<file path="src/rtl/imem_loader.sv">
// Boot-time instruction memory loader: assembles a big-endian byte stream into
// 32-bit words, writes them to consecutive addresses and holds the core meanwhile.
module imem_loader #(
  parameter int unsigned MEM_WIDTH = 32,
  parameter int unsigned MEM_DEPTH = 1024,
  parameter int unsigned ADDR_SIZE = 32,
  parameter int unsigned BASE_ADDR = 0
) (
  input  logic                 clk,
  input  logic                 rst_n,
  input  logic                 load_start,
  input  logic [10:0]          load_len,
  input  logic                 in_valid,
  input  logic [7:0]           in_data,
  output logic                 in_ready,
  output logic                 imem_wr_en,
  output logic [ADDR_SIZE-1:0] imem_wr_addr,
  output logic [MEM_WIDTH-1:0] imem_wr_data,
  output logic                 cpu_hold,
  output logic                 busy,
  output logic                 load_done,
  output logic                 load_err,
  output logic [31:0]          checksum
);

  localparam logic [1:0] IDLE  = 2'd0;
  localparam logic [1:0] RECV  = 2'd1;
  localparam logic [1:0] WRITE = 2'd2;
  localparam logic [1:0] DONE  = 2'd3;

  localparam logic [ADDR_SIZE-1:0] BASE = ADDR_SIZE'(BASE_ADDR);

  logic [1:0]           state;
  logic [10:0]          len_q;
  logic [10:0]          word_cnt;
  logic [10:0]          word_cnt_next;
  logic [1:0]           byte_cnt;
  logic [MEM_WIDTH-1:0] word;
  logic [ADDR_SIZE-1:0] addr;
  logic                 hold_q;

  assign word_cnt_next = word_cnt + 11'd1;

  // Every output decodes straight from registered state, so none of them can
  // depend combinationally on in_valid, and addr/data are stable across WRITE.
  assign in_ready     = (state == RECV);
  assign imem_wr_en   = (state == WRITE);
  assign busy         = (state == RECV) || (state == WRITE);
  assign load_done    = (state == DONE);
  assign cpu_hold     = hold_q;
  assign imem_wr_addr = (state == WRITE) ? addr : '0;
  assign imem_wr_data = (state == WRITE) ? word : '0;

  always_ff @(posedge clk) begin
    // NOTE: sequential state uses non-blocking assignments only, so every
    // register in this block sees the pre-edge value of its neighbours.
    if (!rst_n) begin
      // NOTE: the datapath registers are reset too, because the write bus and
      // checksum must read zero straight after reset, not X.
      state    <= IDLE;
      len_q    <= '0;
      word_cnt <= '0;
      byte_cnt <= '0;
      word     <= '0;
      addr     <= BASE;
      hold_q   <= 1'b1;
      load_err <= 1'b0;
      checksum <= '0;
    end else begin
      case (state)
        IDLE: begin
          if (load_start) begin
            hold_q   <= 1'b1;
            load_err <= 1'b0;
            checksum <= '0;
            word_cnt <= '0;
            byte_cnt <= '0;
            addr     <= BASE;
            len_q    <= load_len;
            if (load_len == 11'd0) begin
              state <= DONE;
            end else if (32'(load_len) > MEM_DEPTH) begin
              load_err <= 1'b1;
              state    <= DONE;
            end else begin
              state <= RECV;
            end
          end
        end
        RECV: begin
          if (in_valid) begin
            word     <= {word[MEM_WIDTH-9:0], in_data};
            byte_cnt <= byte_cnt + 2'd1;
            if (byte_cnt == 2'd3) state <= WRITE;
          end
        end
        WRITE: begin
          checksum <= checksum + word;
          word_cnt <= word_cnt_next;
          addr     <= addr + ADDR_SIZE'(4);
          state    <= (word_cnt_next == len_q) ? DONE : RECV;
        end
        DONE: begin
          // Releasing the core here makes cpu_hold fall in the first IDLE cycle.
          hold_q <= 1'b0;
          state  <= IDLE;
        end
        default: state <= IDLE;
      endcase
    end
  end

endmodule

</file>
<file path="config.mk">
export PLATFORM = asap7
export DESIGN_NAME = imem_loader
export DESIGN_NICKNAME = d
export VERILOG_FILES = /design/src/rtl/imem_loader.sv
export SDC_FILE = /design/constraint.sdc
export NUM_CORES = 1
export LEC_CHECK = 0
export BUFFER_PORTS_ARGS = -buffer_cell BUFx4_ASAP7_75t_R
export CAP_MARGIN = 20
export CORE_MARGIN = 1.5
export CORE_UTILIZATION = 45
export CORNER = TC
export CTS_CLUSTER_SIZE = 8
export DETAILED_ROUTE_END_ITERATION = 16
export GPL_TIMING_DRIVEN = 0
export PLACE_DENSITY = 0.66
export SLEW_MARGIN = 30
export SYNTH_ARGS = -nofsm -noshare
export SYNTH_HDL_FRONTEND = slang
export SYNTH_SLANG_ARGS = --single-unit
</file>
<file path="constraint.sdc">
# times in ps, capacitances in fF
create_clock -name clk -period 1162 [get_ports clk]
set_input_delay 0 -clock clk [delete_from_list [all_inputs] [get_ports clk]]
set_output_delay 0 -clock clk [all_outputs]
set_load 5 [all_outputs]
</file>
# Word-level counts from Yosys, hierarchy flattened
# Index checks and enable logic that the tools add are counted.
# word_totals
input_bits	23
out_inout_bits	102
elab_cells	55
reg_bits	124
# classes
magnitude_cmp	1
n_addsub	4
n_reduce_logical	12
eq_ne	8
muxes	21
# ops
cell	count
$pmux W32 S2	2
$mux W32	3
$add A32 B3 Y32 const B	1
$add A32 B32 Y32	1
$pmux W11 S2	1
$mux W2	8
$add A11 B1 Y11 const B	1
$eq A11 B11 Y1	1
$gt A11 B11 Y1 const B	1
$logic_not A11 Y1	1
$mux W11	1
$pmux W2 S4	1
$reduce_and A2 Y1	4
$eq A2 B2 Y1 const B	3
$reduce_and A3 Y1	2
$reduce_bool A2 Y1	3
$ne A2 B2 Y1 const B	2
$pmux W2 S2	1
$mux W1	3
$add A2 B1 Y2 const B	1
$eq A2 B1 Y1 const B	1
$logic_not A2 Y1	1
$ne A2 B1 Y1 const B	1
$pmux W1 S2	1
$logic_or A1 B1 Y1	1

# Depth between registers and ports, before layout
# Gate-level depths: netlist of run 1.
# logic_depth
depth_word	5
ltp_mapped	12
depth_no_buf	11

# Worst setup path before layout of run 1
# OpenSTA, ideal clock, no wires.
# synth_timing
path_kind	reg2reg
start	register addr[2]
end	register addr[29]
path_slack_ps	741.4
path_stages_with_launch	9
period_less_slack_ps	420.6
setup_time_ps	17.1
arrival_ps	403.5
n_path_buf	0
required_ps	1144.9
cell_sequence	DFFHQNx1 OR4x1 OR5x1 OR3x1 OR3x1 OR5x1 OR5x1 XOR2x2 AND2x2
# synth_between
elab_chain_cells	2
# synth_rtl
element	line	text
start: declaration	39	logic [ADDR_SIZE-1:0] addr;
start signal: assignment	100	addr <= addr + ADDR_SIZE'(4);
$add A32 B3 Y32	100	
$pmux W32 S2	70	case (state)
# No other way between the ends.
# A chain may end at the register's enable or synchronous reset.

# Worst setup path after layout of run 1
# layout_timing
start	register state[1]
end	output port imem_wr_data[7]
# layout_between
elab_chain_cells	2
# layout_rtl
element	line	text
start: declaration	33	logic [1:0] state;
start signal: assignment	101	state <= (word_cnt_next == len_q) ? DONE : RECV;
$eq A2 B2 Y1	52	assign imem_wr_data = (state == WRITE) ? word : '0;
$mux W32	52	
end: declaration	18	output logic [MEM_WIDTH-1:0] imem_wr_data,
# No other way between the ends.

==> impl_metrics.sql, run 1 <==
INSERT INTO impl_metrics (metric_group, metric, value, unit) VALUES
('run_status', 'run_status', 'completed', ''),
('layout', 'number_of_nets_in_the_layout', '1371', ''),
('grt', 'grt-ovfl-total', '0', ''),
('setup_path', 'cp.arrival', '451', 'ps'),
('route', 'detailroute.via_count', '11000', ''),
('placement', 'pre_cts_slack', '717', 'ps'),
('route', 'initialDrtViolationCount', '275', ''),
('timing', 'final_setup_skew', '9.44', 'ps'),
('logic_synthesis', 'netlist-cell-type-count', '35', ''),
('grt', 'grt_pass1_wl', '5310', 'um'),
('layout', 'layout.filler_cells', '1619', ''),
('timing', 'final.setup.worst_slack', '711', 'ps'),
('placement', 'number_of_i_o_port_buffers', '122', ''),
('min_path', 'min_path_type', 'primary input to flop', ''),
('timing', 'tightestPinTransition', '106', 'ps'),
('setup_path', 'worstSetupStartpointType', 'flop', ''),
('placement', 'place_hpwl', '2700', 'um'),
('logic_synthesis', 'ys_warn_count', '1', ''),
('timing', 'finalHoldViolations', '0', ''),
('power', 'max-vdd-ir-drop', '1130', 'uV'),
('layout', 'syn_to_final_growth', '21.0', '%'),
('logic_synthesis', 'synth-main-ff-cell', 'DFFHQNx1', ''),
('timing', 'finalWorstPathRequiredPeriod', '451', 'ps'),
('clocking', 'ctsResizeCount', '0', ''),
('clocking', 'htreeDepth', '4', ''),
('clocking', 'clock-root-buffer', 'BUFx4', ''),
('clocking', 'cts_tree', 'built', ''),
('floorplanning', 'initial_core_utilization', '45.6', '%'),
('clocking', 'postCtsSetupRepairBufs', '0', ''),
('timing', 'timing.hold.ws', '3.80', 'ps'),
('timing', 'slew_viol_final', '0', ''),
('power', 'power.leakage', '171', 'nW'),
('route', 'avgRoutedWirePerCell', '2.40', 'um'),
('power', 'powerDensity', '2340', 'nW/um^2'),
('clocking', 'clkSlewWorstSetupHoldPaths', '16', 'ps'),
('logic_synthesis', 'yosysMostFrequentCell', 'DFFHQNx1', ''),
('setup_path', 'critical_path.endpoint_type', 'output port', ''),
('logic_synthesis', 'postSynthRegisterBits', '122', ''),
('flow_run', 'maxCapViolCount', '0', ''),
('timing', 'fin_tns_setup', '0', 'ps'),
('power', 'finalPower', '0.000377', 'W'),
('layout', 'post_route_cells_drive_above_1_share', '49.9', '%'),
('floorplanning', 'die_width', '20.2', 'um'),
('logic_synthesis', 'syn-cell-area', '133', 'um^2'),
('logic_synthesis', 'post_synth.cell_area_avg', '0.118', 'um^2'),
('clocking', 'worstSkewPairLatency', '90', 'ps'),
('timing', 'timing.fmax', '2.22', 'GHz'),
('layout', 'n_antenna_cell', '0', ''),
('floorplanning', 'floorplan.die.height', '20.2', 'um'),
('logic_synthesis', 'synthTopCellsByArea', 'DFFHQNx1 27%, OA21x2 6.4%, AND3x1 6.2%', ''),
('route', 'antenna_violating_nets_post_route', '0', ''),
('grt', 'grt_pass1_vias', '9755', ''),
('floorplanning', 'core.rowCount', '63', ''),
('floorplanning', 'core_region_area', '292', 'um^2'),
('floorplanning', 'num_io_pins', '125', ''),
('timing', 'timing.final.setup_violations', '0', ''),
('route', 'routed_wire_length', '3560', 'um'),
('placement', 'finalWeightedCongestion', '0.601', ''),
('logic_synthesis', 'synth-async-reset-ratio', '0', '%'),
('route', 'viasPerCell', '7.42', ''),
('clocking', 'cts.sink_count', '122', ''),
('logic_synthesis', 'post-synth-top-area-fraction', '26.7', '%'),
('logic_synthesis', 'synth_seq_area_share', '26.7', '%'),
('layout', 'finish.cell_count_without_fillers', '1486', ''),
('clocking', 'numCtsBuffers', '17', ''),
('timing', 'slew-limit-headroom', '66.9', '%'),
('timing', 'min_period_over_period', '38.8', '%'),
('route', 'remaining_drc_errors', '0', ''),
('logic_synthesis', 'yosysTopAreaCell', 'DFFHQNx1', ''),
('logic_synthesis', 'ys_top_cells_by_count', '122 x DFFHQNx1, 95 x AND3x1, 95 x BUFx2, 93 x INVx1, 86 x NAND2x1', ''),
('placement', 'placed_cells_incl_taps', '1374', ''),
('logic_synthesis', 'synthCells', '1125', ''),
('route', 'first_pass_iteration_count_of_the_detailed_router', '4', ''),
('setup_path', 'timing_worst_setup_path_type', 'flop to output port', ''),
('clocking', 'cts_buffer_depth', '2', ''),
('grt', 'track_usage', '10.3', '%'),
('timing', 'rsz_0062_raised_after_global_routing', 'no', ''),
('setup_path', 'path_max_fanout', '10', ''),
('setup_path', 'critPathRequiredTime', '1162', 'ps'),
('grt', 'grt_max_degree', '17', ''),
('floorplanning', 'fp.dieArea', '408', 'um^2');
==> state kept, by name, summed over array words and instances, names as in the netlist <==
name	cells
checksum	32
word	32
addr	30
len_q	11
word_cnt	11
byte_cnt	2
state	2
cpu_hold	1
load_err	1
==> logic make-up after synthesis <==
group                    Yosys count  synth area share, %
AO/OA/AOI/OAI                    267                 22.4
AND/OR/NAND/NOR                  439                 30.2
adder cells (fa/ha/maj)           32                 3.21
buffers and inverters            188                 8.26
flip-flops                       122                 26.7
XOR/XNOR                          76                 9.16
other                              1               0.0329
==> timing repair <==
item / in CTS / in global routing
hold buffers: 62 / 18
hold endpoints to repair: 33 / 19
endpoints found under the setup margin: 0 / 0
==> critical path: stages, from the launching register on <==
cell	delay, ps
DFFHQNx1	58
INVx1	31
NAND2x1	42
BUFx2	49
BUFx2	54
BUFx2	60
NOR2x1	21
BUFx4	35
==> report_power, final <==
group | leakage [nW] | switching [W] | internal (W)
clock network | 7.92 | 0.0000638 | 0.0000824
registers | 26.9 | 0.00000502 | 0.000134
logic | 136 | 0.0000499 | 0.0000418
==> path summary, 6_finish.rpt <==
kind | start | to | slack [ps] | depth (start not counted)
worst max register to register | addr[3] | addr[29] | 713 | 8
worst min-delay path | in_data[3] | word[3] | 4 | 5
worst max-delay path | state[1] | imem_wr_data[7] | 711 | 7
worst min register to register | addr[31] | addr[31] | 64 | 2
==> placed cells by master, fill, tap and decap left out, types with 17 or more instances in the layout <==
cell      synthesis  routed
AND2x2           52      52
AND3x1           95      95
AO21x1           52      52
AOI21x1          17      17
BUFx10            0      18
BUFx2            95     175
BUFx4             0     123
DFFHQNx1        122     122
INVx1            93      93
MAJx2            31      31
NAND2x1          86      86
NOR2x1           71      71
OA211x2          58      58
OA21x2           84      84
OAI21x1          29      29
OR2x2            38      38
OR3x1            41      41
OR4x1            21      21
XNOR2x2          35      35
XOR2x2           41      41
==> layer usage <==
layer | global-route usage, % | wire (um) | part of all wire (%)
M4 | 2.42 | 356 | 10
M7 | 0 | 0 | 0
M2 | 24.3 | 1390 | 39
M3 | 21.1 | 1730 | 49
M5 | 2.07 | 83 | 2.3
M6 | 0 | 0 | 0
==> cell type report <==
type,count,area (um^2),share of cell area [%]
Sequential cell,122,35.6,22.1
Clock inverter,12,1.68,1.04
Tap cell,126,3.67,2.28
Clock buffer,20,4.21,2.62
Timing Repair Buffer,202,18.3,11.4
Tie cell,2,0.0875,0.0544
Buffer,95,6.93,4.30
Multi-Input combinational cell,814,86.4,53.7
Inverter,93,4.07,2.53
==> metrics by stage <==
stage          cell area, um^2  util (%)
6_report                   161      55.1
5_1_grt                    161      55.1
4_1_cts                    160      54.7
3_5_place_dp               149      51.1
3_3_place_gp               149      51.1
2_1_floorplan              133         -
Note: power is estimated with default switching activity, not from simulation.
==> run 2: changes to the inputs <==
--- a/config.mk
+++ b/config.mk
@@ -5,6 +5,7 @@
 export SDC_FILE = /design/constraint.sdc
 export NUM_CORES = 1
 export LEC_CHECK = 0
+export ABC_AREA = 1
 export BUFFER_PORTS_ARGS = -buffer_cell BUFx4_ASAP7_75t_R
 export CAP_MARGIN = 20
 export CORE_MARGIN = 1.5
==> constraint.sdc (replaced) <==
# times in ps, capacitances in fF
create_clock -name clk -period 420 [get_ports clk]
set_input_delay 0 -clock clk [delete_from_list [all_inputs] [get_ports clk]]
set_output_delay 0 -clock clk [all_outputs]
set_load 5 [all_outputs]
==> run 2 against run 1 <==
- critical path depth decreased by 1
- worst setup slack got worse by 660 ps
- largest power group unchanged
- cell area increased by 5.8%
- flip-flop and latch count unchanged
- die area increased by 6.0%
- critical path type unchanged
- hold slack improved by 2.0 ps
- power increased to 2.7 times the previous value
- clock power increased to 3.0 times the previous value
==> impl_metrics.sql, run 2 <==
INSERT INTO impl_metrics (metric_group, metric, value, unit) VALUES
('placement', 'placedInstanceArea', '159', 'um^2'),
('logic_synthesis', 'yosysMostFrequentCell', 'INVx1', ''),
('logic_synthesis', 'synth-main-ff-cell', 'DFFHQNx1', ''),
('power', 'power_spent_charging_and_discharging_nets', '0.000300', 'W'),
('timing', 'slew_viol_final', '0', ''),
('route', 'initialDrtViolationCount', '145', ''),
('clocking', 'clkSlewWorstSetupHoldPaths', '17', 'ps'),
('timing', 'rsz_0062_raised_after_global_routing', 'no', ''),
('setup_path', 'critPathRequiredTime', '420', 'ps'),
('grt', 'grt_pass1_wl', '5580', 'um'),
('logic_synthesis', 'synthCells', '1261', ''),
('power', 'finalPower', '0.00104', 'W'),
('floorplanning', 'core_region_area', '312', 'um^2'),
('layout', 'post_route_cells_drive_above_1_share', '35.8', '%'),
('setup_path', 'cp.arrival', '374', 'ps'),
('layout', 'finalInstanceArea', '170', 'um^2'),
('logic_synthesis', 'yosysTopAreaCell', 'DFFHQNx1', ''),
('floorplanning', 'floorplan.die.height', '20.8', 'um'),
('clocking', 'cts_buffer_depth', '2', ''),
('clocking', 'postCtsSetupRepairBufs', '0', ''),
('route', 'antenna_violating_nets_post_route', '0', ''),
('setup_path', 'worstReg2RegStart', 'word[1]', ''),
('route', 'viasPerCell', '7.06', ''),
('clocking', 'cts_tree', 'built', ''),
('clocking', 'cts-hold-fix-buffers', '78', ''),
('layout', 'layout.filler_cells', '1763', ''),
('timing', 'tightestPinTransition', '113', 'ps'),
('logic_synthesis', 'netlist-cell-type-count', '43', ''),
('route', 'detailroute.via_count', '11500', ''),
('power', 'max-vdd-ir-drop', '2630', 'uV'),
('layout', 'layout.core_utilization', '54.6', '%'),
('logic_synthesis', 'ys_warn_count', '1', ''),
('power', 'comb_power_share', '21.2', '%'),
('power', 'power.leakage', '172', 'nW'),
('timing', 'slew-limit-headroom', '64.6', '%'),
('logic_synthesis', 'synthTopCellsByArea', 'DFFHQNx1 25%, AOI21x1 9.5%, NAND2x1 7.8%', ''),
('power', 'powerDensity', '6080', 'nW/um^2'),
('clocking', 'cts.sink_count', '122', ''),
('placement', 'finalWeightedCongestion', '0.597', ''),
('clocking', 'numCtsBuffers', '17', ''),
('setup_path', 'worst_r2r_path_depth', '10', ''),
('min_path', 'hold_depth', '6', ''),
('layout', 'n_antenna_cell', '0', ''),
('logic_synthesis', 'synth_seq_area_share', '25.0', '%'),
('setup_path', 'timing.reg2reg.setup_slack', '69', 'ps'),
('grt', 'grt_pass1_vias', '10600', ''),
('setup_path', 'end_of_the_worst_register_to_register_path', 'checksum[16]', ''),
('layout', 'layout.cells.most_common', 'INVx1', ''),
('grt', 'grt_max_degree', '17', ''),
('setup_path', 'worstSetupStartpointType', 'flop', ''),
('placement', 'number_of_i_o_port_buffers', '121', ''),
('flow_run', 'maxCapViolCount', '0', ''),
('floorplanning', 'initial_core_utilization', '45.7', '%'),
('floorplanning', 'die_width', '20.8', 'um'),
('clocking', 'clock-root-buffer', 'BUFx4', ''),
('setup_path', 'path_max_fanout', '10', ''),
('grt', 'grt-ovfl-total', '0', ''),
('setup_path', 'cp_slowest_cell', 'DFFHQNx1', ''),
('floorplanning', 'num_io_pins', '125', ''),
('floorplanning', 'fp.dieArea', '432', 'um^2'),
('logic_synthesis', 'postSynthRegisterBits', '122', ''),
('clocking', 'htreeDepth', '4', ''),
('timing', 'fin_tns_setup', '0', 'ps'),
('power', 'part_of_the_total_power_dissipated_in_the_clock_network', '41.6', '%'),
('logic_synthesis', 'post-synth-top-area-fraction', '25.0', '%'),
('timing', 'final_setup_skew', '6.84', 'ps'),
('clocking', 'ctsResizeCount', '0', ''),
('min_path', 'hold_start', 'load_len[10]', ''),
('grt', 'track_usage', '10.2', '%'),
('logic_synthesis', 'synth-async-reset-ratio', '0', '%'),
('timing', 'timing.fmax', '2.67', 'GHz'),
('layout', 'biggestRegsByFlops', 'checksum: 32 flops, word: 32 flops, addr: 30 flops', ''),
('setup_path', 'highest_cell_delay_on_the_worst_timing_path', '54', 'ps'),
('min_path', 'min_path_type', 'primary input to flop', ''),
('power', 'relative_contribution_of_sequential_cells_to_total_power', '37.2', '%'),
('timing', 'min_period_over_period', '89.1', '%'),
('layout', 'most-common-layout-cells', '209 x INVx1, 130 x BUFx2, 127 x NAND2x1', ''),
('layout', 'number_of_nets_in_the_layout', '1505', ''),
('power', 'power.internal', '0.000736', 'W'),
('logic_synthesis', 'syn-cell-area', '143', 'um^2'),
('logic_synthesis', 'ys_top_cells_by_count', '209 x INVx1, 127 x NAND2x1, 122 x DFFHQNx1, 116 x AOI21x1, 98 x OA21x2', ''),
('floorplanning', 'core.rowCount', '65', ''),
('placement', 'place_hpwl', '2930', 'um'),
('route', 'routed_wire_length', '3640', 'um'),
('min_path', 'hold-path-endpoint', 'state[1]', ''),
('route', 'avgRoutedWirePerCell', '2.25', 'um'),
('timing', 'timing.final.setup_violations', '0', ''),
('logic_synthesis', 'post_synth.cell_area_avg', '0.113', 'um^2'),
('route', 'remaining_drc_errors', '0', ''),
('route', 'first_pass_iteration_count_of_the_detailed_router', '4', ''),
('setup_path', 'crit_path_frequent_cell', 'BUFx2', ''),
('power', 'swShare', '29.0', '%'),
('layout', 'syn_to_final_growth', '19.5', '%'),
('run_status', 'run_status', 'completed', ''),
('timing', 'finalWorstPathRequiredPeriod', '374', 'ps'),
('setup_path', 'timing.critical_path.cells', 'BUFx2 > BUFx2 > BUFx2 > BUFx2 > AND3x1 > BUFx4', ''),
('clocking', 'worstSkewPairLatency', '87', 'ps'),
('setup_path', 'timing_worst_setup_path_type', 'flop to output port', ''),
('setup_path', 'critical_path.endpoint_type', 'output port', ''),
('timing', 'finalHoldViolations', '0', '');
run 2: power by group through the flow:
| stage | logic (W) | clock network, W | registers (W) |
|---|---|---|---|
| floorplan | 0.000164 | 0 | 0.000393 |
| global placement | 0.000204 | 0 | 0.000396 |
| detailed placement | 0.000204 | 0 | 0.000396 |
| CTS | 0.000219 | 0.000432 | 0.000386 |
| global route | 0.000229 | 0.000444 | 0.000386 |
| finish | 0.000220 | 0.000431 | 0.000386 |
run 2: how the worst max path moves through the flow:
| stage | start | to | slack (ps) |
|---|---|---|---|
| global placement | word[1] | checksum[16] | 70 |
| floorplan | checksum[1] | checksum[16] | 77 |
| finish | state[0] | imem_wr_data[0] | 46 |
| global route | state[0] | imem_wr_data[0] | 31 |
| CTS | state[0] | imem_wr_data[0] | 45 |
| detailed placement | word[1] | checksum[16] | 70 |
run 2: metrics by stage:
| step | std cells | hold slack, ps | setup WS [ps] |
|---|---|---|---|
| 6_report | 1623 | 5.83 | 45.8 |
| 3_3_place_gp | 1513 | 35.0 | 70.5 |
| 3_5_place_dp | 1513 | 35.1 | 70.5 |
| 2_1_floorplan | 1262 | 10.8 | 77.4 |
| 5_1_grt | 1623 | 0.375 | 31.1 |
| 4_1_cts | 1622 | 0.145 | 45.1 |
run 2: logic make-up (layout without fill, tap and decap cells):
group           Yosys count  count (layout)  synth area share, %
xor+xnor                 59              59                 6.66
other cells               1               2               0.0307
simple gates            434             434                 29.3
buf+inv                 273             504                 9.86
compound gates          369             369                 28.9
flops                   122             122                 25.0
fa+ha+maj                 3               3                0.327
run 2: cell type report:
type | count | area [um^2] | area share, %
plain buffers | 55 | 4.37 | 2.57
inverters | 218 | 9.68 | 5.68
repair buffers | 200 | 18.1 | 10.6
clock buffers | 25 | 5.39 | 3.17
clock inverters | 6 | 0.496 | 0.291
well taps | 130 | 3.79 | 2.23
tie cells | 2 | 0.0875 | 0.0514
flip-flops and latches | 122 | 35.6 | 20.9
multi-input cells | 865 | 92.8 | 54.5
run 2: per-layer routing:
metal  share of wire [%]  routed length, um  global-route usage, %  vias to the layer above
M5                   2.4                 86                   2.02                        0
M7                     0                  0                      0                        -
M2                    38               1390                   22.4                     6275
M6                     0                  0                      0                        0
M4                   8.3                303                   2.73                      104
M1                     -                  -                      -                     4530
M3                    51               1860                   22.1                      554
run 2: worst max-delay path: cells and delay by family (launching register included):
kind                   cells  cell delay (ps)
buffers and inverters      5              196
flip-flops                 1               54
AND/OR/NAND/NOR            1               33
==> run 3: changes to the inputs <==
--- a/config.mk
+++ b/config.mk
@@ -6,15 +6,13 @@
 export NUM_CORES = 1
 export LEC_CHECK = 0
 export ABC_AREA = 1
-export BUFFER_PORTS_ARGS = -buffer_cell BUFx4_ASAP7_75t_R
 export CAP_MARGIN = 20
-export CORE_MARGIN = 1.5
 export CORE_UTILIZATION = 45
 export CORNER = TC
 export CTS_CLUSTER_SIZE = 8
 export DETAILED_ROUTE_END_ITERATION = 16
+export DONT_BUFFER_PORTS = 1
 export GPL_TIMING_DRIVEN = 0
-export PLACE_DENSITY = 0.66
 export SLEW_MARGIN = 30
 export SYNTH_ARGS = -nofsm -noshare
 export SYNTH_HDL_FRONTEND = slang
==> run 3 against run 2 <==
- combinational power shrank 2%
- sequential power is essentially flat
- largest cell class unchanged
- global-route usage grew 1.1 points
- critical endpoint is now checksum[16]
==> impl_metrics.sql, run 3 (same netlist as run 2, synthesis figures left out) <==
INSERT INTO impl_metrics (metric_group, metric, value, unit) VALUES
('min_path', 'hold_depth', '5', ''),
('timing', 'finalHoldViolations', '0', ''),
('setup_path', 'timing.reg2reg.setup_slack', '47', 'ps'),
('setup_path', 'cp_slowest_cell', 'DFFHQNx1', ''),
('clocking', 'clkSlewWorstSetupHoldPaths', '15', 'ps'),
('clocking', 'cts.sink_count', '122', ''),
('setup_path', 'worstSetupStartpointType', 'flop', ''),
('grt', 'grt_pass1_wl', '5450', 'um'),
('setup_path', 'timing.critical_path.cells', 'INVx1 > FAx1 > INVx1 > NAND3x1 > NAND2x1 > AOI21x1 > OA21x2 > XNOR2x1 > NAND2x1 > AOI21x1', ''),
('grt', 'top_usage_layer', 'M3', ''),
('floorplanning', 'die_width', '19.8', 'um'),
('setup_path', 'critical_path.endpoint_type', 'flop', ''),
('setup_path', 'cp.arrival', '442', 'ps'),
('clocking', 'cts_buffer_depth', '2', ''),
('setup_path', 'worstReg2RegStart', 'checksum[1]', ''),
('layout', 'layout.cells.most_common', 'INVx1', ''),
('layout', 'number_of_nets_in_the_layout', '1414', ''),
('timing', 'slew-limit-headroom', '67.1', '%'),
('route', 'first_pass_iteration_count_of_the_detailed_router', '4', ''),
('layout', 'area_of_all_sequential_standard_cells', '35.6', 'um^2'),
('route', 'antenna_violating_nets_post_route', '0', ''),
('route', 'routed_wire_length', '3620', 'um'),
('layout', 'biggestRegsByFlops', 'checksum: 32 flops, word: 32 flops, addr: 30 flops', ''),
('setup_path', 'end_of_the_worst_register_to_register_path', 'checksum[16]', ''),
('clocking', 'numCtsBuffers', '17', ''),
('min_path', 'hold_start', 'load_len[1]', ''),
('timing', 'fin_tns_setup', '0', 'ps'),
('setup_path', 'critical_path.n_buffers_inverters', '2', ''),
('setup_path', 'highest_cell_delay_on_the_worst_timing_path', '71', 'ps'),
('route', 'initialDrtViolationCount', '152', ''),
('clocking', 'cts_tree', 'built', ''),
('timing', 'final_setup_skew', '5.70', 'ps'),
('layout', 'syn_to_final_growth', '12.4', '%'),
('power', 'powerDensity', '6430', 'nW/um^2'),
('run_status', 'run_status', 'completed', ''),
('placement', 'number_of_i_o_port_buffers', '0', ''),
('grt', 'global_routing_usage_on_m2', '24.0', '%'),
('layout', 'layout.filler_cells', '1729', ''),
('route', 'm3RoutedLength', '1890', 'um'),
('layout', 'multi_input_comb_area', '92.8', 'um^2'),
('floorplanning', 'initial_core_utilization', '45.7', '%'),
('timing', 'timing.final.setup_violations', '0', ''),
('floorplanning', 'num_io_pins', '125', ''),
('timing', 'min_period_over_period', '88.7', '%'),
('floorplanning', 'core.rowCount', '65', ''),
('grt', 'm4_usage', '3.65', '%'),
('layout', 'post_route_cells_drive_above_1_share', '31.6', '%'),
('grt', 'track_usage', '11.3', '%'),
('setup_path', 'family_with_the_most_delay_on_the_worst_path', 'compound AO/OA/AOI/OAI gates', ''),
('grt', 'grt_pass1_vias', '10100', ''),
('layout', 'finalInstanceArea', '160', 'um^2'),
('route', 'wl_m2', '1360', 'um'),
('floorplanning', 'fp.dieArea', '392', 'um^2'),
('timing', 'rsz_0062_raised_after_global_routing', 'no', ''),
('floorplanning', 'core_region_area', '312', 'um^2'),
('min_path', 'min_path_type', 'primary input to flop', ''),
('power', 'max-vdd-ir-drop', '2840', 'uV'),
('clocking', 'clock-root-buffer', 'BUFx4', ''),
('route', 'detailroute.via_count', '11000', ''),
('setup_path', 'path_max_fanout', '4', ''),
('route', 'remaining_drc_errors', '0', ''),
('grt', 'grt_max_degree', '17', ''),
('timing', 'tightestPinTransition', '105', 'ps'),
('grt', 'grt-ovfl-total', '0', ''),
('floorplanning', 'floorplan.die.height', '19.8', 'um'),
('flow_run', 'maxCapViolCount', '0', ''),
('power', 'power.leakage', '150', 'nW'),
('placement', 'placedInstanceArea', '146', 'um^2'),
('timing', 'finalWorstPathRequiredPeriod', '373', 'ps'),
('clocking', 'worstSkewPairLatency', '86', 'ps'),
('clocking', 'htreeDepth', '4', ''),
('timing', 'timing.fmax', '2.68', 'GHz'),
('route', 'm4RoutedLength', '300', 'um'),
('layout', 'most-common-layout-cells', '209 x INVx1, 162 x BUFx2, 127 x NAND2x1', ''),
('setup_path', 'timing_worst_setup_path_type', 'flop to flop', ''),
('grt', 'globalRoutem3Util', '25.0', '%'),
('route', 'viasPerCell', '7.17', ''),
('timing', 'slew_viol_final', '0', ''),
('setup_path', 'worst_r2r_path_depth', '10', ''),
('setup_path', 'critPathRequiredTime', '489', 'ps'),
('placement', 'finalWeightedCongestion', '0.582', ''),
('placement', 'place_hpwl', '2850', 'um'),
('route', 'avgRoutedWirePerCell', '2.36', 'um'),
('setup_path', 'critical_path_cell_count', '10', ''),
('layout', 'n_antenna_cell', '0', ''),
('min_path', 'hold-path-endpoint', 'load_err', '');
[run 3: power breakdown]
group | leakage [nW] | total [W] | switching, W | internal, W
registers | 26.9 | 0.000386 | 0.0000176 | 0.000368
logic | 114 | 0.000216 | 0.000127 | 0.0000884
clock network | 8.59 | 0.000428 | 0.000157 | 0.000271
[run 3: routing by layer]
layer  vias to the layer above  part of all wire, %
M2                        6013                   38
M5                           0                  2.1
M1                        4349                    -
M7                           -                    0
M3                         515                   52
M4                         109                  8.3
M6                           0                    0
[run 3: what timing repair did]
action / 4_1_cts / 5_1_grt
endpoints found under the hold margin: 51 / 0
hold buffers: 109 / 0
gates resized for setup: 0 / 0
setup buffers: 0 / 0
[run 3: how the worst max path moves through the flow]
| stage | start | to | slack, ps |
|---|---|---|---|
| 2_1_floorplan | checksum[1] | checksum[16] | 77 |
| 3_3_place_gp | checksum[1] | checksum[16] | 48 |
| 3_5_place_dp | checksum[1] | checksum[16] | 49 |
| 4_1_cts | checksum[1] | checksum[16] | 46 |
| 5_1_grt | checksum[1] | checksum[16] | 32 |
| 6_report | checksum[1] | checksum[16] | 47 |
[run 3: layout make-up]
| class | instances | area share [%] |
|---|---|---|
| multi-input cells | 865 | 58.0 |
| flip-flops and latches | 122 | 22.2 |
| inverters | 218 | 6.05 |
| repair buffers | 109 | 4.96 |
| clock buffers | 27 | 3.37 |
| plain buffers | 55 | 2.73 |
| well taps | 130 | 2.37 |
| clock inverters | 5 | 0.291 |
| tie cells | 2 | 0.0546 |
[run 3: per-stage QoR]
step	instances	setup slack [ps]	hold WS, ps	util [%]	total power, W
floorplan	1262	77.4	10.8	-	0.000557
global placement	1392	48.3	11.0	46.9	0.000587
detailed placement	1392	48.7	11.1	46.9	0.000587
CTS	1533	46.3	1.12	51.4	0.00103
global route	1533	31.9	0.984	51.4	0.00105
finish	1533	47.5	4.05	51.4	0.00103
[run 3: worst reg2reg max path, delay by kind of cell (launching register included)]
kind / cells / stage delay (ps)
xor gates and xnor gates: 1 / 24
buffers and inverters: 2 / 70
DFF: 1 / 71
and+or+nand+nor: 3 / 74
AOI/OAI and AO/OA: 3 / 84
adders and majority gates: 1 / 34
